Note: the PDK is modified. The flow below ran on IHP SG13G2 with a modified .lib file, in which the cells' delays, pin capacitances and power were randomly rescaled. The results are therefore not those of the original IHP SG13G2. The other PDK files (.lef, .gds, wire RC) are unchanged.

`src/rtl/seq_arith_pkg.sv`:
```
// Shared types and sizing for the sequential multiply/divide units.
// Holds the common FSM encoding and counter sizing helper.
package seq_arith_pkg;

  localparam int N_DEF = 6;

  typedef enum logic [1:0] {
    IDLE   = 2'd0,
    DIVIDE = 2'd1,
    DONE   = 2'd2
  } state_t;

  function automatic int cnt_w(input int n);
    return $clog2(n + 1);
  endfunction

endpackage

```
`src/rtl/div_restore_step.sv`:
```
// One restoring-division iteration on the packed {P,Q} register.
// P is N+1 bits wide, Q is N bits wide.
module div_restore_step #(
  parameter int N = 6
) (
  input  logic [2*N:0]  pq,
  input  logic [N-1:0]  divisor,
  output logic [2*N:0]  pq_n
);

  logic [2*N:0] sh;
  logic [N:0]   t;

  always_comb begin
    sh   = pq << 1;
    t    = sh[2*N:N] - {1'b0, divisor};
    pq_n = sh;
    if (!t[N]) begin
      pq_n[2*N:N] = t;
      pq_n[0]     = 1'b1;
    end
  end

endmodule

```
`src/rtl/unsigned_seq_div_restoring.sv`:
```
// Sequential unsigned restoring divider, one quotient bit per clock.
// Start/Run/Done handshake with divide-by-zero and overflow status.
module unsigned_seq_div_restoring
  import seq_arith_pkg::*;
#(
  parameter int N = N_DEF
) (
  input  logic           clk,
  input  logic           rst_n,
  input  logic           start,
  input  logic [2*N-1:0] dividend,
  input  logic [N-1:0]   divisor,
  output logic [N-1:0]   quotient,
  output logic [N-1:0]   remainder,
  output logic           run,
  output logic           done,
  output logic           div_by_zero,
  output logic           overflow
);

  localparam int CW = cnt_w(N);

  state_t         state;
  logic [2*N:0]   pq;
  logic [2*N:0]   pq_n;
  logic [N-1:0]   dv;
  logic [CW-1:0]  cnt;
  logic           pend_dz;
  logic           pend_ov;
  logic           dz;
  logic           ov;

  div_restore_step #(.N(N)) u_step (
    .pq      (pq),
    .divisor (dv),
    .pq_n    (pq_n)
  );

  always_comb begin
    dz = (divisor == '0);
    ov = !dz && (dividend[2*N-1:N] >= divisor);
  end

  // Error cases park one cycle in DIVIDE with run low so their results
  // land one edge after acceptance, like a one-step operation.
  always_ff @(posedge clk or negedge rst_n) begin
    if (!rst_n) begin
      state       <= IDLE;
      pq          <= '0;
      dv          <= '0;
      cnt         <= '0;
      pend_dz     <= 1'b0;
      pend_ov     <= 1'b0;
      quotient    <= '0;
      remainder   <= '0;
      run         <= 1'b0;
      done        <= 1'b0;
      div_by_zero <= 1'b0;
      overflow    <= 1'b0;
    end else begin
      done <= 1'b0;
      unique case (state)
        IDLE, DONE: begin
          if (start) begin
            dv      <= divisor;
            pq      <= {1'b0, dividend};
            cnt     <= CW'(N);
            pend_dz <= dz;
            pend_ov <= ov;
            run     <= !(dz || ov);
            state   <= DIVIDE;
          end else begin
            state <= IDLE;
          end
        end
        DIVIDE: begin
          if (pend_dz || pend_ov) begin
            state       <= DONE;
            done        <= 1'b1;
            quotient    <= '1;
            remainder   <= '0;
            div_by_zero <= pend_dz;
            overflow    <= pend_ov;
          end else begin
            pq  <= pq_n;
            cnt <= cnt - CW'(1);
            if (cnt == CW'(1)) begin
              state       <= DONE;
              run         <= 1'b0;
              done        <= 1'b1;
              quotient    <= pq_n[N-1:0];
              remainder   <= pq_n[2*N-1:N];
              div_by_zero <= 1'b0;
              overflow    <= 1'b0;
            end
          end
        end
        default: state <= IDLE;
      endcase
    end
  end

endmodule

```
`config.mk`:
```
export PLATFORM = ihp-sg13g2
export DESIGN_NAME = unsigned_seq_div_restoring
export DESIGN_NICKNAME = d
export VERILOG_FILES = /design/src/rtl/seq_arith_pkg.sv /design/src/rtl/div_restore_step.sv /design/src/rtl/unsigned_seq_div_restoring.sv
export SDC_FILE = /design/constraint.sdc
export NUM_CORES = 1
export LEC_CHECK = 0
export BUFFER_PORTS_ARGS = -buffer_cell sg13g2_buf_2
export CAP_MARGIN = 10
export CORE_UTILIZATION = 33
export CTS_CLUSTER_DIAMETER = 60
export DETAILED_ROUTE_END_ITERATION = 8
export LIB_FILES = /design/modified/sg13g2_stdcell_typ_1p20V_25C.lib
export MAX_ROUTING_LAYER = Metal4
export SYNTH_ARGS = -nofsm -noshare
export SYNTH_HDL_FRONTEND = slang
export SYNTH_SLANG_ARGS = --single-unit
```
`constraint.sdc`:
```
create_clock -name clk -period 2.7 [get_ports clk]
set_input_delay 0.27 -clock clk [delete_from_list [all_inputs] [get_ports clk]]
set_output_delay 0.27 -clock clk [all_outputs]
set_load 0.1 [all_outputs]
```
`ihp-sg13g2_excerpts/config.mk`:
```
# Excerpt of ihp-sg13g2/config.mk
# The design's config.mk overrides what is set with ?=.
export DONT_USE_CELLS += \
sg13g2_lgcp_1 \
sg13g2_sighold \
sg13g2_slgcp_1 \
sg13g2_dfrbp_2
export CORE_MARGIN ?= 17.5
export PLACE_DENSITY ?= 0.65
export MIN_ROUTING_LAYER    ?= Metal2
export MAX_ROUTING_LAYER    ?= Metal5
```
`ihp-sg13g2_excerpts/tech.lef`:
```
# Excerpt of ihp-sg13g2/lef/sg13g2_tech.lef
LAYER Metal1
  TYPE ROUTING ;
  DIRECTION HORIZONTAL ;
  PITCH 0.42 ;
  WIDTH 0.16 ;
END Metal1
LAYER Metal2
  TYPE ROUTING ;
  DIRECTION VERTICAL ;
  PITCH 0.48 ;
  WIDTH 0.20 ;
END Metal2
LAYER Metal3
  TYPE ROUTING ;
  DIRECTION HORIZONTAL ;
  PITCH 0.42 ;
  WIDTH 0.20 ;
END Metal3
LAYER Metal4
  TYPE ROUTING ;
  DIRECTION VERTICAL ;
  PITCH 0.48 ;
  WIDTH 0.20 ;
END Metal4
LAYER Metal5
  TYPE ROUTING ;
  DIRECTION HORIZONTAL ;
  PITCH 0.42 ;
  WIDTH 0.20 ;
END Metal5
# Excerpt of ihp-sg13g2/lef/sg13g2_stdcell.lef
SITE CoreSite
  CLASS CORE ;
  SIZE 0.48 BY 3.78 ;
END CoreSite
```
`ihp-sg13g2_excerpts/setRC.tcl`:
```
# Excerpt of ihp-sg13g2/setRC.tcl
# Resistance in kohm and capacitance in pF, per um of wire. Final timing uses extracted values instead.
set_layer_rc -layer Metal2 -resistance 2.53519E-03 -capacitance 1.69121E-04
set_layer_rc -layer Metal3 -resistance 1.54329E-03 -capacitance 1.82832E-04
set_layer_rc -layer Metal4 -resistance 6.31424E-04 -capacitance 1.66454E-04
set_layer_rc -layer Metal5 -resistance 6.84051E-04 -capacitance 8.57431E-05
set_wire_rc -signal -resistance 2.07259E-03 -capacitance 1.73072E-04
set_wire_rc -clock -resistance 2.48603E-03 -capacitance 1.44812E-04
```
`ihp-sg13g2_excerpts/modified/cells.lib`:
```
/* modified .lib: these are not the original PDK's values */
/* An excerpt, not the whole library; the values are the modified ones that the flow read. Cells:
   for some kinds of gate, the type with the most instances after synthesis of run 1. Some cells of
   the worst setup path after layout of run 1 are included. Some of that path's arcs have their
   delay table, with only the index points near the path's slews and loads. Of an arc's conditions,
   only those that set its delay on the path are kept. Further tables are examples, with their first
   few index points only. Other cells, attributes and tables are omitted. */
/* /design/modified/sg13g2_stdcell_typ_1p20V_25C.lib (modified) */
library (sg13g2_stdcell_typ_1p20V_25C) {
  delay_model : table_lookup;
  capacitive_load_unit (1,pf);
  leakage_power_unit : "1pW";
  time_unit : "1ns";
  voltage_unit : "1V";
  nom_voltage : 1.2;
  power_lut_template (POWER_7x7ds1) {
    variable_1 : input_transition_time;
    variable_2 : total_output_net_capacitance;
  }
  lu_table_template (TIMING_DELAY_7x7ds1) {
    variable_1 : input_net_transition;
    variable_2 : total_output_net_capacitance;
  }
  power_lut_template (passive_POWER_7x1ds1) {
    variable_1 : input_transition_time;
  }
  cell (sg13g2_a21o_1) {
    area : 12.7008;
    pin (X) {
      direction : "output";
      function : "((A1*A2)+B1)";
      max_capacitance : 0.3;
      timing () {
        related_pin : "A1";
        timing_sense : positive_unate;
        timing_type : combinational;
        when : "!B1";
        cell_fall (TIMING_DELAY_7x7ds1) {
          index_1 ("0.174, 0.3294, 0.6408");
          index_2 ("0.001, 0.0234, 0.039");
          values ( \
            "0.142003, 0.208081, 0.244239", \
            "0.171254, 0.24099, 0.277612", \
            "0.209216, 0.28636, 0.324124" \
          );
        }
      }
    }
    pin (A1) {
      direction : "input";
      capacitance : 0.00250017;
      rise_capacitance : 0.00249318;
      fall_capacitance : 0.00250717;
    }
    pin (A2) {
      direction : "input";
      capacitance : 0.00258275;
      rise_capacitance : 0.00262328;
      fall_capacitance : 0.00254222;
    }
    pin (B1) {
      direction : "input";
      capacitance : 0.0024211;
      rise_capacitance : 0.00248028;
      fall_capacitance : 0.00236193;
    }
  }
  cell (sg13g2_a22oi_1) {
    area : 10.8486;
    cell_leakage_power : 261.066;
    pin (Y) {
      direction : "output";
      function : "!((A1*A2)+(B1*B2))";
      max_capacitance : 0.3;
    }
    pin (A1) {
      direction : "input";
      capacitance : 0.00285532;
      rise_capacitance : 0.00283412;
      fall_capacitance : 0.00287652;
    }
    pin (A2) {
      direction : "input";
      capacitance : 0.00284803;
      rise_capacitance : 0.0028953;
      fall_capacitance : 0.00280078;
    }
    pin (B1) {
      direction : "input";
      capacitance : 0.00279484;
      rise_capacitance : 0.00292105;
      fall_capacitance : 0.00266864;
    }
    pin (B2) {
      direction : "input";
      capacitance : 0.00277416;
      rise_capacitance : 0.00283249;
      fall_capacitance : 0.00271584;
    }
  }
  cell (sg13g2_and2_1) {
    area : 9.072;
    cell_leakage_power : 133.482;
    pin (X) {
      direction : "output";
      function : "(A*B)";
      max_capacitance : 0.3;
      timing () {
        related_pin : "B";
        timing_sense : positive_unate;
        timing_type : combinational;
        cell_fall (TIMING_DELAY_7x7ds1) {
          index_1 ("0.0186, 0.0966");
          index_2 ("0.001, 0.0234");
          values ( \
            "0.0454692, 0.0872941", \
            "0.0720508, 0.114713" \
          );
        }
      }
    }
    pin (A) {
      direction : "input";
      capacitance : 0.00274596;
      rise_capacitance : 0.00274792;
      fall_capacitance : 0.002744;
    }
    pin (B) {
      direction : "input";
      capacitance : 0.00273901;
      rise_capacitance : 0.00279666;
      fall_capacitance : 0.00268136;
    }
  }
  cell (sg13g2_buf_1) {
    area : 7.2576;
    cell_leakage_power : 152.237;
    pin (X) {
      direction : "output";
      function : "A";
      max_capacitance : 0.3;
      timing () {
        related_pin : "A";
        timing_sense : positive_unate;
        timing_type : combinational;
        cell_rise (TIMING_DELAY_7x7ds1) {
          index_1 ("0.0186, 0.0966");
          index_2 ("0.001, 0.0234");
          values ( \
            "0.0452278, 0.104937", \
            "0.0755066, 0.135797" \
          );
        }
      }
    }
    pin (A) {
      direction : "input";
      capacitance : 0.00255763;
      rise_capacitance : 0.00259078;
      fall_capacitance : 0.00252448;
    }
  }
  cell (sg13g2_dfrbpq_1) {
    area : 48.9888;
    cell_leakage_power : 469.675;
    pin (Q) {
      direction : "output";
      function : "IQ";
      max_capacitance : 0.3;
      timing () {
        related_pin : "CLK";
        timing_sense : non_unate;
        timing_type : rising_edge;
        cell_rise (TIMING_DELAY_7x7ds1) {
          index_1 ("0.0186, 0.0966");
          index_2 ("0.0234, 0.039");
          values ( \
            "0.243712, 0.291359", \
            "0.285672, 0.333447" \
          );
        }
      }
    }
    pin (CLK) {
      direction : "input";
      capacitance : 0.00249271;
      rise_capacitance : 0.00267242;
      fall_capacitance : 0.00228306;
      internal_power () {
        rise_power (passive_POWER_7x1ds1) {
          index_1 ("0.0186, 0.0966");
          values ( \
            "0.0164597, 0.0158841" \
          );
        }
      }
    }
    pin (D) {
      direction : "input";
      capacitance : 0.00127766;
      rise_capacitance : 0.00126858;
      fall_capacitance : 0.00128675;
    }
    pin (RESET_B) {
      direction : "input";
      capacitance : 0.00457799;
      rise_capacitance : 0.00458693;
      fall_capacitance : 0.00457054;
    }
    ff (IQ,IQN) {
      clear : "RESET_B'";
      clocked_on : "CLK";
      next_state : "D";
    }
  }
  cell (sg13g2_inv_1) {
    area : 5.4432;
    cell_leakage_power : 114.036;
    pin (Y) {
      direction : "output";
      function : "!(A)";
      max_capacitance : 0.3;
    }
    pin (A) {
      direction : "input";
      capacitance : 0.00260938;
      rise_capacitance : 0.00265647;
      fall_capacitance : 0.0025623;
    }
  }
  cell (sg13g2_inv_2) {
    area : 7.2576;
    pin (Y) {
      direction : "output";
      function : "!(A)";
      max_capacitance : 0.6;
      timing () {
        related_pin : "A";
        timing_sense : negative_unate;
        timing_type : combinational;
        cell_fall (TIMING_DELAY_7x7ds1) {
          index_1 ("0.0966, 0.174");
          index_2 ("0.001, 0.0468");
          values ( \
            "0.0417461, 0.143044", \
            "0.0524139, 0.184452" \
          );
        }
      }
    }
    pin (A) {
      direction : "input";
      capacitance : 0.00516414;
      rise_capacitance : 0.00525652;
      fall_capacitance : 0.00507175;
    }
  }
  cell (sg13g2_mux2_1) {
    area : 18.144;
    cell_leakage_power : 241.412;
    pin (X) {
      direction : "output";
      function : "(!S*A0)+(S*A1)";
      max_capacitance : 0.3;
      timing () {
        related_pin : "S";
        timing_sense : negative_unate;
        timing_type : combinational;
        when : "(A0 * !A1)";
        cell_fall (TIMING_DELAY_7x7ds1) {
          index_1 ("0.174, 0.3294");
          index_2 ("0.001, 0.0234");
          values ( \
            "0.237717, 0.318758", \
            "0.275252, 0.356408" \
          );
        }
      }
    }
    pin (A0) {
      direction : "input";
      capacitance : 0.00258591;
      rise_capacitance : 0.0026254;
      fall_capacitance : 0.00254641;
    }
    pin (A1) {
      direction : "input";
      capacitance : 0.00268269;
      rise_capacitance : 0.00272202;
      fall_capacitance : 0.00264336;
    }
    pin (S) {
      direction : "input";
      capacitance : 0.00469679;
      rise_capacitance : 0.00473983;
      fall_capacitance : 0.00465375;
    }
  }
  cell (sg13g2_nand2_1) {
    area : 7.2576;
    cell_leakage_power : 92.62;
    pin (Y) {
      direction : "output";
      function : "!(A*B)";
      max_capacitance : 0.3;
      internal_power () {
        related_pin : "B";
        rise_power (POWER_7x7ds1) {
          index_1 ("0.0186, 0.0966");
          index_2 ("0.001, 0.0234");
          values ( \
            "0.00299231, 0.00321864", \
            "0.0027583, 0.00300982" \
          );
        }
      }
    }
    pin (A) {
      direction : "input";
      capacitance : 0.00375171;
      rise_capacitance : 0.00380593;
      fall_capacitance : 0.00369749;
    }
    pin (B) {
      direction : "input";
      capacitance : 0.00387156;
      rise_capacitance : 0.00402484;
      fall_capacitance : 0.00371826;
    }
  }
  cell (sg13g2_nand4_1) {
    area : 10.8864;
    pin (Y) {
      direction : "output";
      function : "!(A*B*C*D)";
      max_capacitance : 0.3;
      timing () {
        related_pin : "B";
        timing_sense : negative_unate;
        timing_type : combinational;
        cell_fall (TIMING_DELAY_7x7ds1) {
          index_1 ("0.174, 0.3294");
          index_2 ("0.001, 0.0234, 0.039");
          values ( \
            "0.105138, 0.283551, 0.396244", \
            "0.129373, 0.333813, 0.45121" \
          );
        }
      }
    }
    pin (A) {
      direction : "input";
      capacitance : 0.00373234;
      rise_capacitance : 0.00377321;
      fall_capacitance : 0.00369145;
    }
    pin (B) {
      direction : "input";
      capacitance : 0.00391344;
      rise_capacitance : 0.00403907;
      fall_capacitance : 0.0037878;
    }
    pin (C) {
      direction : "input";
      capacitance : 0.00393779;
      rise_capacitance : 0.00407995;
      fall_capacitance : 0.00379564;
    }
    pin (D) {
      direction : "input";
      capacitance : 0.00389914;
      rise_capacitance : 0.00405765;
      fall_capacitance : 0.00374065;
    }
  }
  cell (sg13g2_nor2_1) {
    area : 7.2576;
    cell_leakage_power : 128.531;
    pin (Y) {
      direction : "output";
      function : "!(A+B)";
      max_capacitance : 0.3;
      timing () {
        related_pin : "A";
        timing_sense : negative_unate;
        timing_type : combinational;
        cell_rise (TIMING_DELAY_7x7ds1) {
          index_1 ("0.0186, 0.0966, 0.174");
          index_2 ("0.001, 0.0234");
          values ( \
            "0.0377531, 0.155625", \
            "0.0590495, 0.183636", \
            "0.0706212, 0.208076" \
          );
        }
      }
    }
    pin (A) {
      direction : "input";
      capacitance : 0.00334475;
      rise_capacitance : 0.0033134;
      fall_capacitance : 0.0033761;
    }
    pin (B) {
      direction : "input";
      capacitance : 0.00321097;
      rise_capacitance : 0.00329205;
      fall_capacitance : 0.00312987;
    }
  }
  cell (sg13g2_o21ai_1) {
    area : 9.072;
    cell_leakage_power : 125.374;
    pin (Y) {
      direction : "output";
      function : "!((A1+A2)*B1)";
      max_capacitance : 0.3;
      timing () {
        related_pin : "A2";
        timing_sense : negative_unate;
        timing_type : combinational;
        cell_rise (TIMING_DELAY_7x7ds1) {
          index_1 ("0.0186, 0.0966, 0.174");
          index_2 ("0.001, 0.0234, 0.039");
          values ( \
            "0.0690109, 0.25531, 0.382008", \
            "0.103719, 0.297351, 0.424465", \
            "0.12808, 0.338418, 0.466049" \
          );
        }
      }
      internal_power () {
        related_pin : "B1";
        rise_power (POWER_7x7ds1) {
          index_1 ("0.0186, 0.0966, 0.174");
          index_2 ("0.001, 0.0234, 0.039");
          values ( \
            "0.0022785, 0.00296946, 0.0029592", \
            "0.00207216, 0.00265191, 0.00270434", \
            "0.00227165, 0.00245729, 0.00264074" \
          );
        }
      }
    }
    pin (A1) {
      direction : "input";
      capacitance : 0.00367499;
      rise_capacitance : 0.00377596;
      fall_capacitance : 0.00357402;
    }
    pin (A2) {
      direction : "input";
      capacitance : 0.00364125;
      rise_capacitance : 0.00384502;
      fall_capacitance : 0.00343749;
    }
    pin (B1) {
      direction : "input";
      capacitance : 0.0034985;
      rise_capacitance : 0.00359659;
      fall_capacitance : 0.00340041;
    }
  }
  cell (sg13g2_or2_1) {
    area : 9.072;
    cell_leakage_power : 136.725;
    pin (X) {
      direction : "output";
      function : "(A+B)";
      max_capacitance : 0.3;
      timing () {
        related_pin : "A";
        timing_sense : positive_unate;
        timing_type : combinational;
        cell_rise (TIMING_DELAY_7x7ds1) {
          index_1 ("0.0186, 0.0966");
          index_2 ("0.001, 0.0234");
          values ( \
            "0.043966, 0.095426", \
            "0.0729537, 0.124822" \
          );
        }
      }
    }
    pin (A) {
      direction : "input";
      capacitance : 0.00241938;
      rise_capacitance : 0.00241011;
      fall_capacitance : 0.00242863;
    }
    pin (B) {
      direction : "input";
      capacitance : 0.00225118;
      rise_capacitance : 0.00230198;
      fall_capacitance : 0.00220036;
    }
  }
  cell (sg13g2_xnor2_1) {
    area : 14.5152;
    cell_leakage_power : 350.581;
    pin (Y) {
      direction : "output";
      function : "!(A^B)";
      max_capacitance : 0.3;
      timing () {
        related_pin : "B";
        timing_sense : non_unate;
        timing_type : combinational;
        cell_rise (TIMING_DELAY_7x7ds1) {
          index_1 ("0.0186, 0.0966");
          index_2 ("0.001, 0.0234");
          values ( \
            "0.063639, 0.243284", \
            "0.101843, 0.291901" \
          );
        }
      }
    }
    pin (A) {
      direction : "input";
      capacitance : 0.00668993;
      rise_capacitance : 0.00672943;
      fall_capacitance : 0.00665043;
    }
    pin (B) {
      direction : "input";
      capacitance : 0.00605509;
      rise_capacitance : 0.00608044;
      fall_capacitance : 0.00602974;
    }
  }
}
```
The following results are with the modified .lib, not the original.
Cells and area after synthesis of run 1, for the excerpt's cell types.
Cells by type: dfrbpq_1 (number 41, area 2008.5 µm²); o21ai_1 (number 40, area 362.9 µm²); nand2_1 (number 31, area 225.0 µm²); inv_1 (number 26, area 141.5 µm²); nor2_1 (number 17, area 123.4 µm²); a22oi_1 (number 16, area 173.6 µm²); buf_1 (number 12, area 87.1 µm²); xnor2_1 (number 10, area 145.2 µm²); or2_1 (number 6, area 54.4 µm²); a21o_1 (number 5, area 63.5 µm²); and2_1 (number 4, area 36.3 µm²); mux2_1 (number 3, area 54.4 µm²); nand4_1 (number 3, area 32.7 µm²); inv_2 (number 2, area 14.5 µm²); types not in the excerpt (17) (number 67, area 691.3 µm²); total (number 283, area 4214.2 µm²).

Cell delays on the worst setup path of the routed design of run 1. Loads are pin plus wire capacitance. Wire resistance can move a delay away from a plain table lookup.

Path type: register to register. Clock arrival at the launching flip-flop: 0.2115 ns.

Arc by arc: dfrbpq_1 (pins CLK to Q, edge in and out rise to rise, wire delay to the input 0.0000 ns, input transition 0.0407 ns, load 0.0357 pF, arc delay 0.2930 ns, output arrival 0.5045 ns); inv_2 (pins A to Y, edge in and out rise to fall, wire delay to the input 0.0003 ns, input transition 0.1648 ns, load 0.0087 pF, arc delay 0.0726 ns, output arrival 0.5773 ns); o21ai_1 (pins A1 to Y, edge in and out fall to rise, wire delay to the input 0.0001 ns, input transition 0.0504 ns, load 0.0220 pF, arc delay 0.2680 ns, output arrival 0.8454 ns); nand4_1 (pins B to Y, edge in and out rise to fall, wire delay to the input 0.0001 ns, input transition 0.2875 ns, load 0.0204 pF, arc delay 0.2933 ns, output arrival 1.1388 ns); a21o_1 (pins A1 to X, edge in and out fall to fall, wire delay to the input 0.0001 ns, input transition 0.2511 ns, load 0.0131 pF, arc delay 0.1932 ns, output arrival 1.3321 ns); and2_1 (pins B to X, edge in and out fall to fall, wire delay to the input 0.0001 ns, input transition 0.0591 ns, load 0.0108 pF, arc delay 0.0778 ns, output arrival 1.4100 ns); xnor2_1 (pins B to Y, edge in and out fall to rise, wire delay to the input 0.0001 ns, input transition 0.0330 ns, load 0.0136 pF, arc delay 0.1732 ns, output arrival 1.5833 ns); mux2_1 (pins S to X, edge in and out rise to fall, wire delay to the input 0.0000 ns, input transition 0.2068 ns, load 0.0041 pF, arc delay 0.2569 ns, output arrival 1.8403 ns); o21ai_1 (pins A2 to Y, edge in and out fall to rise, wire delay to the input 0.0000 ns, input transition 0.0490 ns, load 0.0014 pF, arc delay 0.0863 ns, output arrival 1.9266 ns).

Arrival time: 1.9266 ns. Required time: 2.7612 ns. Path slack: 0.8346 ns.

The following results are with the modified .lib, not the original.
==> results of run 1 <==
area by class of cell:
cell class	instances	share of cell area
clock inverters	7	0.00803
repair buffers	56	0.0994
clock buffers	9	0.0275
flip-flops and latches	41	0.423
inverters	28	0.0329
multi-input cells	200	0.409
flip-flops by register name, summed over array words and instances (netlist names):
register / count
pq: 12
dv: 6
quotient: 6
remainder: 6
cnt: 3
state: 2
div_by_zero: 1
done: 1
overflow: 1
pend_dz: 1
pend_ov: 1
run: 1
worst register-to-register path: stages (launching register included):
cell,delay [ps]
sg13g2_dfrbpq_1,290
sg13g2_inv_2,70
sg13g2_o21ai_1,270
sg13g2_nand4_1,290
sg13g2_a21o_1,190
sg13g2_and2_1,80
sg13g2_xnor2_1,170
sg13g2_mux2_1,260
sg13g2_o21ai_1,90
logic make-up (layout without fill, tap and decap cells):
family,after synthesis,count (layout),share of synthesized area
buffers and inverters,42,100,0.0633
multiplexers,3,3,0.0129
XOR/XNOR,11,11,0.0379
flip-flops,41,41,0.477
AO/OA/AOI/OAI,78,78,0.182
AND/OR/NAND/NOR,108,108,0.228
metrics by stage:
stage                     total power [mW]  hold slack, ps  area [sq um]  worst slack (ps)  std cells
after global routing                  3.71             253          4740               754        341
after global placement                3.17             298          4580               951        325
final                                 3.53             267          4740               835        341
after CTS                             3.54             263          4740               865        341
after floorplan                       2.92             289          4210              1060        283
after detailed placement              3.20             305          4580               887        325
metal layers:
| layer | track usage | share of wire | up-vias |
|---|---|---|---|
| Metal1 | - | - | 1113 |
| Metal2 | 0.129 | 0.50 | 913 |
| Metal3 | 0.0900 | 0.48 | 38 |
| Metal4 | 0 | 0.023 | 0 |
| Metal5 | - | 0 | - |
where the power goes:
group / total, mW / switching (mW) / internal (mW)
Combinational: 1.41 / 0.801 / 0.610
Clock: 0.338 / 0.135 / 0.202
Sequential: 1.79 / 0.129 / 1.66
Total: 3.53 / 1.07 / 2.47
how the worst max path moves through the flow:
stage / slack (ps) / cells after the start / end
after global routing: 750 / 8 / remainder[5]$_DFFE_PN0P_
final: 830 / 8 / remainder[5]$_DFFE_PN0P_
after detailed placement: 890 / 8 / remainder[5]$_DFFE_PN0P_
after global placement: 950 / 8 / remainder[5]$_DFFE_PN0P_
after CTS: 860 / 8 / remainder[5]$_DFFE_PN0P_
after floorplan: 1060 / 8 / remainder[5]$_DFFE_PN0P_
cell usage in the layout (no fill, tap or decap):
master	n
sg13g2_or2_1	6
sg13g2_xnor2_1	10
sg13g2_inv_2	2
sg13g2_mux2_1	3
sg13g2_xor2_1	1
sg13g2_or3_1	5
sg13g2_buf_1	20
sg13g2_and2_1	4
sg13g2_or4_1	1
sg13g2_dfrbpq_1	41
sg13g2_a21oi_1	15
sg13g2_nand2_1	31
sg13g2_nand4_1	3
sg13g2_nor3_1	7
sg13g2_nor2b_1	6
sg13g2_nand3_1	11
sg13g2_and4_2	1
sg13g2_o21ai_1	40
sg13g2_nor4_1	1
sg13g2_a22oi_1	16
sg13g2_nand3b_1	1
sg13g2_nor2b_2	1
sg13g2_and3_1	3
sg13g2_buf_2	36
sg13g2_a221oi_1	2
sg13g2_and4_1	2
sg13g2_nand2b_1	8
sg13g2_buf_4	9
sg13g2_nor2_1	17
sg13g2_a21o_1	5
sg13g2_inv_1	33
==> reports/summary.txt, run 1 <==
DETAILED ROUTING
-------------------------------------------------------------------------------------------
Routed wire length on Metal3                                                        3970 um
Total iterations of the first detailed-routing run                                        4
Total vias in the final route                                                          2064
Number of design-rule violations left by the first detailed-router iteration            107
Routed length on Metal2                                                             4180 um
Remaining antenna violation count after routing                                           0
Final routed DRC violation total                                                          0
Metal4 Wirelength                                                                    196 um
Post-detailed-route wirelength per cell                                             24.5 um
Via density per instance                                                               6.05
Final Routed Wirelength                                                             8340 um

GLOBAL ROUTE
-------------------------------------------------------------------------------------------
Antenna violations before repair                                                          0
Via count of the first global-routing pass                                             2130
Pin count of the biggest net entering global routing                                      9
Overflow left after global routing                                                        0
All-layer global routing usage                                                       0.0745
Wire length of the first global-routing pass                                       13000 um

STA
-------------------------------------------------------------------------------------------
Total Neg Setup Slack                                                                  0 ps
Setup repair after global routing missed its margin                                   false
Final Skew                                                                          4.49 ps
Rel. slew slack                                                                       0.846
Max-fanout violation count                                                                0
Total count of hold-check failures in the final report                                    0
Finish-stage setup viols                                                                  0
Peak Freq                                                                         0.536 GHz
Fin crit period                                                                     1870 ps
Number of max-slew violations in the final report                                         0
Final period util                                                                     0.691
Transition at the pin with the smallest max-transition slack                         386 ps

CRITICAL PATH
-------------------------------------------------------------------------------------------
Delay-heaviest family, CP                                                      compound AO/OA/AOI/OAI gates
Number of cells on the worst reg-to-reg path                                              8
CP arrival                                                                          1930 ps
FF-to-FF Start                                                                 pq[6]$_DFFE_PN0P_
Critical path startpoint category                                                  register
CP Capture Type                                                                    register
Required @ worst endpoint                                                           2760 ps
Worst reg-to-reg setup slack                                                         830 ps
Largest incremental delay on the critical path                                       290 ps
Critical path launch point                                                     pq[6]$_DFFE_PN0P_
Buf+Inv Stages, Crit Path                                                                 1
Max Fanout on Critical Path                                                               7
Reg2reg end                                                                    remainder[5]$_DFFE_PN0P_
Worst path most repeated cell                                                  sg13g2_o21ai_1
Type of the worst setup path                                                   register to register
Critical Path Slowest Stage Cell                                               sg13g2_dfrbpq_1
Cell-by-cell listing of the critical path                                      inv_2 > o21ai_1 > nand4_1 > a21o_1 > and2_1 > xnor2_1 > mux2_1 > o21ai_1

CLOCKING
-------------------------------------------------------------------------------------------
CTS H-Tree Depth                                                                          3
Count of clock tree sinks                                                                41
Maximum buffer depth of the clock tree                                                    2
Clock tree from TritonCTS                                                              done
Post-CTS setup repair buffer count                                                        0
CTS Buf Count                                                                             9
Count of hold-fix buffers inserted at cts                                                 0
Worst-skew pair later-pin latency                                                    210 ps
Register clock-pin slew on the reported worst setup and hold paths                    40 ps
Library cell used as clock root buffer                                         sg13g2_buf_4
CTS resizes                                                                               0

RUN STATUS
-------------------------------------------------------------------------------------------
Run status                                                                     complete, no violations

FLOORPLAN
-------------------------------------------------------------------------------------------
Number of standard-cell rows in the floorplan                                            29
Number of tap instances                                                                   0
Initial core utilization                                                              0.342
Vertical die dimension                                                               148 um
Number of top-level design ports                                                         37
Die outline width                                                                    148 um
Floorplan die area                                                             0.0219 sq mm
Core area                                                                      0.0123 sq mm

SYNTHESIS
-------------------------------------------------------------------------------------------
Warnings from Yosys                                                                       1
Leading cell types by total area after synthesis                               sg13g2_dfrbpq_1 (48%), sg13g2_o21ai_1 (8.6%), sg13g2_nand2_1 (5.3%)
Post-Syn Area                                                                  0.00421 sq mm
FF+latch count, synth                                                                    41
Area share of the leading cell type in the synthesized netlist                        0.477
Cell type with the largest total area after synthesis                          sg13g2_dfrbpq_1
Average instance area after synthesis                                            14.9 sq um
Synthesized instance count                                                              283
Count of different cell masters after synthesis                                          31
Register area share after synthesis                                                   0.477
Most frequent cell after synthesis                                             sg13g2_dfrbpq_1
Leading post-synthesis cells by instance count                                 sg13g2_dfrbpq_1 (41), sg13g2_o21ai_1 (40), sg13g2_nand2_1 (31)
Predominant post-synthesis flop cell                                           sg13g2_dfrbpq_1
Synthesized netlist net count                                                           304

WORST HOLD PATH
-------------------------------------------------------------------------------------------
HP Class                                                                       input pin to async pin

FINISH
-------------------------------------------------------------------------------------------
Total number of nets in the final design                                                357
Multi-input gate area in the final layout                                      0.00194 sq mm
Count of fill cells added during filler insertion                                       814
Diode count                                                                               0
Utilization after layout                                                              0.385
Layout-stage area growth over the synthesis result                                    12.6%
Share of layout cells above drive strength 1                                          0.144
Flip-flop and latch area                                                       0.00201 sq mm

PLACED DESIGN
-------------------------------------------------------------------------------------------
Final RePlAce weighted congestion                                                     0.634
Post-DP HPWL                                                                        6530 um
Count of input and output buffers                                                        36

PWR
-------------------------------------------------------------------------------------------
Max rail drop VDD                                                                 0.00858 V
Power per standard cell area                                                    745 mW/mm^2
P_leak                                                                               560 nW

JOB
-------------------------------------------------------------------------------------------
Max-Cap Viols                                                                             0

(Power assumes the default switching activity.)
==> run 2: changes to the inputs <==
==> constraint.sdc (replaced) <==
create_clock -name clk -period 2 [get_ports clk]
set_input_delay 0.2 -clock clk [delete_from_list [all_inputs] [get_ports clk]]
set_output_delay 0.2 -clock clk [all_outputs]
set_load 0.1 [all_outputs]
The following results are with the modified .lib, not the original.
==> run 2 against run 1 <==
Compared with the run above: sequential power grew 35%; critical path depth unchanged; register-to-register slack got worse by 520 ps; utilization rose by 0.15 points; cell area rose by 0.38%; flip-flop and latch count unchanged; worst setup slack worse by 520 ps; count of clock-buffer cells in the layout did not move; largest cell class unchanged; highest routed layer unchanged.
==> reports/summary.txt, run 2 (same netlist as run 1, synthesis figures left out) <==
RUN STATUS
-------------------------------------------------------------------------------------------
Run status                                                                     complete, no violations

GLOBAL ROUTE
-------------------------------------------------------------------------------------------
All-layer global routing usage                                                       0.0734
Antenna violations before repair                                                          0
Wire length of the first global-routing pass                                       12900 um
Via count of the first global-routing pass                                             2106
Pin count of the biggest net entering global routing                                      9
Overflow left after global routing                                                        0

STA
-------------------------------------------------------------------------------------------
Fin crit period                                                                     1680 ps
Min Hold Slack                                                                       206 ps
Number of max-slew violations in the final report                                         0
Max-fanout violation count                                                                0
Total count of hold-check failures in the final report                                    0
Final Skew                                                                          4.24 ps
Final period util                                                                     0.841
Setup repair after global routing missed its margin                                   false
Finish-stage setup viols                                                                  0
Rel. slew slack                                                                       0.896
Total Neg Setup Slack                                                                  0 ps
Transition at the pin with the smallest max-transition slack                         260 ps
Peak Freq                                                                         0.595 GHz

FLOORPLAN
-------------------------------------------------------------------------------------------
Vertical die dimension                                                               148 um
Initial core utilization                                                              0.342
Number of standard-cell rows in the floorplan                                            29
Core area                                                                      0.0123 sq mm
Die outline width                                                                    148 um
Floorplan die area                                                             0.0219 sq mm
Number of tap instances                                                                   0
Number of top-level design ports                                                         37

CLOCKING
-------------------------------------------------------------------------------------------
Library cell used as clock root buffer                                         sg13g2_buf_4
CTS Buf Count                                                                             9
Count of hold-fix buffers inserted at cts                                                 0
Register clock-pin slew on the reported worst setup and hold paths                    40 ps
CTS H-Tree Depth                                                                          3
Post-CTS setup repair buffer count                                                        0
Maximum buffer depth of the clock tree                                                    2
Count of clock tree sinks                                                                41
Worst-skew pair later-pin latency                                                    210 ps
CTS resizes                                                                               0
Clock tree from TritonCTS                                                              done

PWR
-------------------------------------------------------------------------------------------
P_leak                                                                               563 nW
Max rail drop VDD                                                                 0.00867 V
Power per standard cell area                                                   1000 mW/mm^2
Post-route total power                                                              4.78 mW

DETAILED ROUTING
-------------------------------------------------------------------------------------------
Final Routed Wirelength                                                             8200 um
Number of design-rule violations left by the first detailed-router iteration             92
Routed wire length on Metal3                                                        3980 um
Remaining antenna violation count after routing                                           0
Post-detailed-route wirelength per cell                                             23.9 um
Total iterations of the first detailed-routing run                                        4
Metal4 Wirelength                                                                     60 um
Via density per instance                                                               6.07
Total vias in the final route                                                          2081
Routed length on Metal2                                                             4150 um
Final routed DRC violation total                                                          0

FINISH
-------------------------------------------------------------------------------------------
Largest register by flop count                                                           pq
Total number of nets in the final design                                                359
Number of flip-flops under the largest register name                                     12
Total non-filler cell area in the finished layout                              0.00476 sq mm
Diode count                                                                               0
Share of layout cells above drive strength 1                                          0.149
Commonest cells after routing, fill and taps aside                             sg13g2_dfrbpq_1 (41), sg13g2_o21ai_1 (40), sg13g2_buf_2 (38)
Layout-stage area growth over the synthesis result                                    13.0%
Commonest non-fill, non-tap cell in the layout                                 sg13g2_dfrbpq_1

CRITICAL PATH
-------------------------------------------------------------------------------------------
Reg2reg end                                                                    remainder[5]$_DFFE_PN0P_
Number of cells on the worst reg-to-reg path                                              8
Type of the worst setup path                                                   register to register
Capturing element of the worst setup path                                      remainder[5]$_DFFE_PN0P_
Critical path launch point                                                     pq[6]$_DFFE_PN0P_
FF-to-FF Start                                                                 pq[6]$_DFFE_PN0P_
Worst reg-to-reg setup slack                                                         320 ps
CP arrival                                                                          1740 ps
Required @ worst endpoint                                                           2060 ps
Critical path startpoint category                                                  register
Max Fanout on Critical Path                                                               7
CP Capture Type                                                                    register

PLACED DESIGN
-------------------------------------------------------------------------------------------
Final RePlAce weighted congestion                                                     0.623
Post-DP HPWL                                                                        6510 um
Count of input and output buffers                                                        36
Total cell area at the placement stage                                         0.00459 sq mm

WORST HOLD PATH
-------------------------------------------------------------------------------------------
HP Class                                                                       input pin to async pin

JOB
-------------------------------------------------------------------------------------------
Max-Cap Viols                                                                             0

## run 2: worst max-delay path, stage by stage (launching register included)
cell and delay [ps]:
sg13g2_dfrbpq_1 290, sg13g2_inv_2 70, sg13g2_o21ai_1 150, sg13g2_nand4_1 240, sg13g2_a21o_1 180, sg13g2_and2_1 80
sg13g2_xnor2_1 180, sg13g2_mux2_1 260, sg13g2_o21ai_1 90
## run 2: cell type report
type                       instances  area (sq um)
clock buffer                       9           131
clock inverter                     7          38.1
fill                             795          7550
inverter                          28           156
multi-input combinational        200          1940
sequential                        41          2010
timing repair buffer              58           490
## run 2: how the worst min path moves through the flow
stage	end	slack, ps	cells past startpoint
floorplan	pq[1]$_DFFE_PN0P_	290	2
global placement	pq[3]$_DFFE_PN0P_	300	2
detailed placement	pq[4]$_DFFE_PN0P_	310	2
CTS	run$_DFFE_PN0P_	200	1
global route	dv[3]$_DFFE_PN0P_	190	1
finish	dv[3]$_DFFE_PN0P_	210	1
## run 2: per-stage QoR
step,utilization,cells,worst slack [ps]
after floorplan,-,283,363
after global placement,0.373,327,387
after detailed placement,0.373,327,349
after CTS,0.387,343,332
after global routing,0.387,343,175
final,0.387,343,318
## run 2: report_power, final
group | switching [mW] | internal [mW]
clock network | 0.181 | 0.273
registers | 0.171 | 2.24
logic | 1.09 | 0.833
## run 2: routing by layer
layer | vias to the layer above | global-route usage | part of all wire
Metal1 | 1112 | - | -
Metal3 | 23 | 0.0884 | 0.49
Metal2 | 946 | 0.127 | 0.51
Metal4 | 0 | 0 | 0.0073
Metal5 | - | - | 0
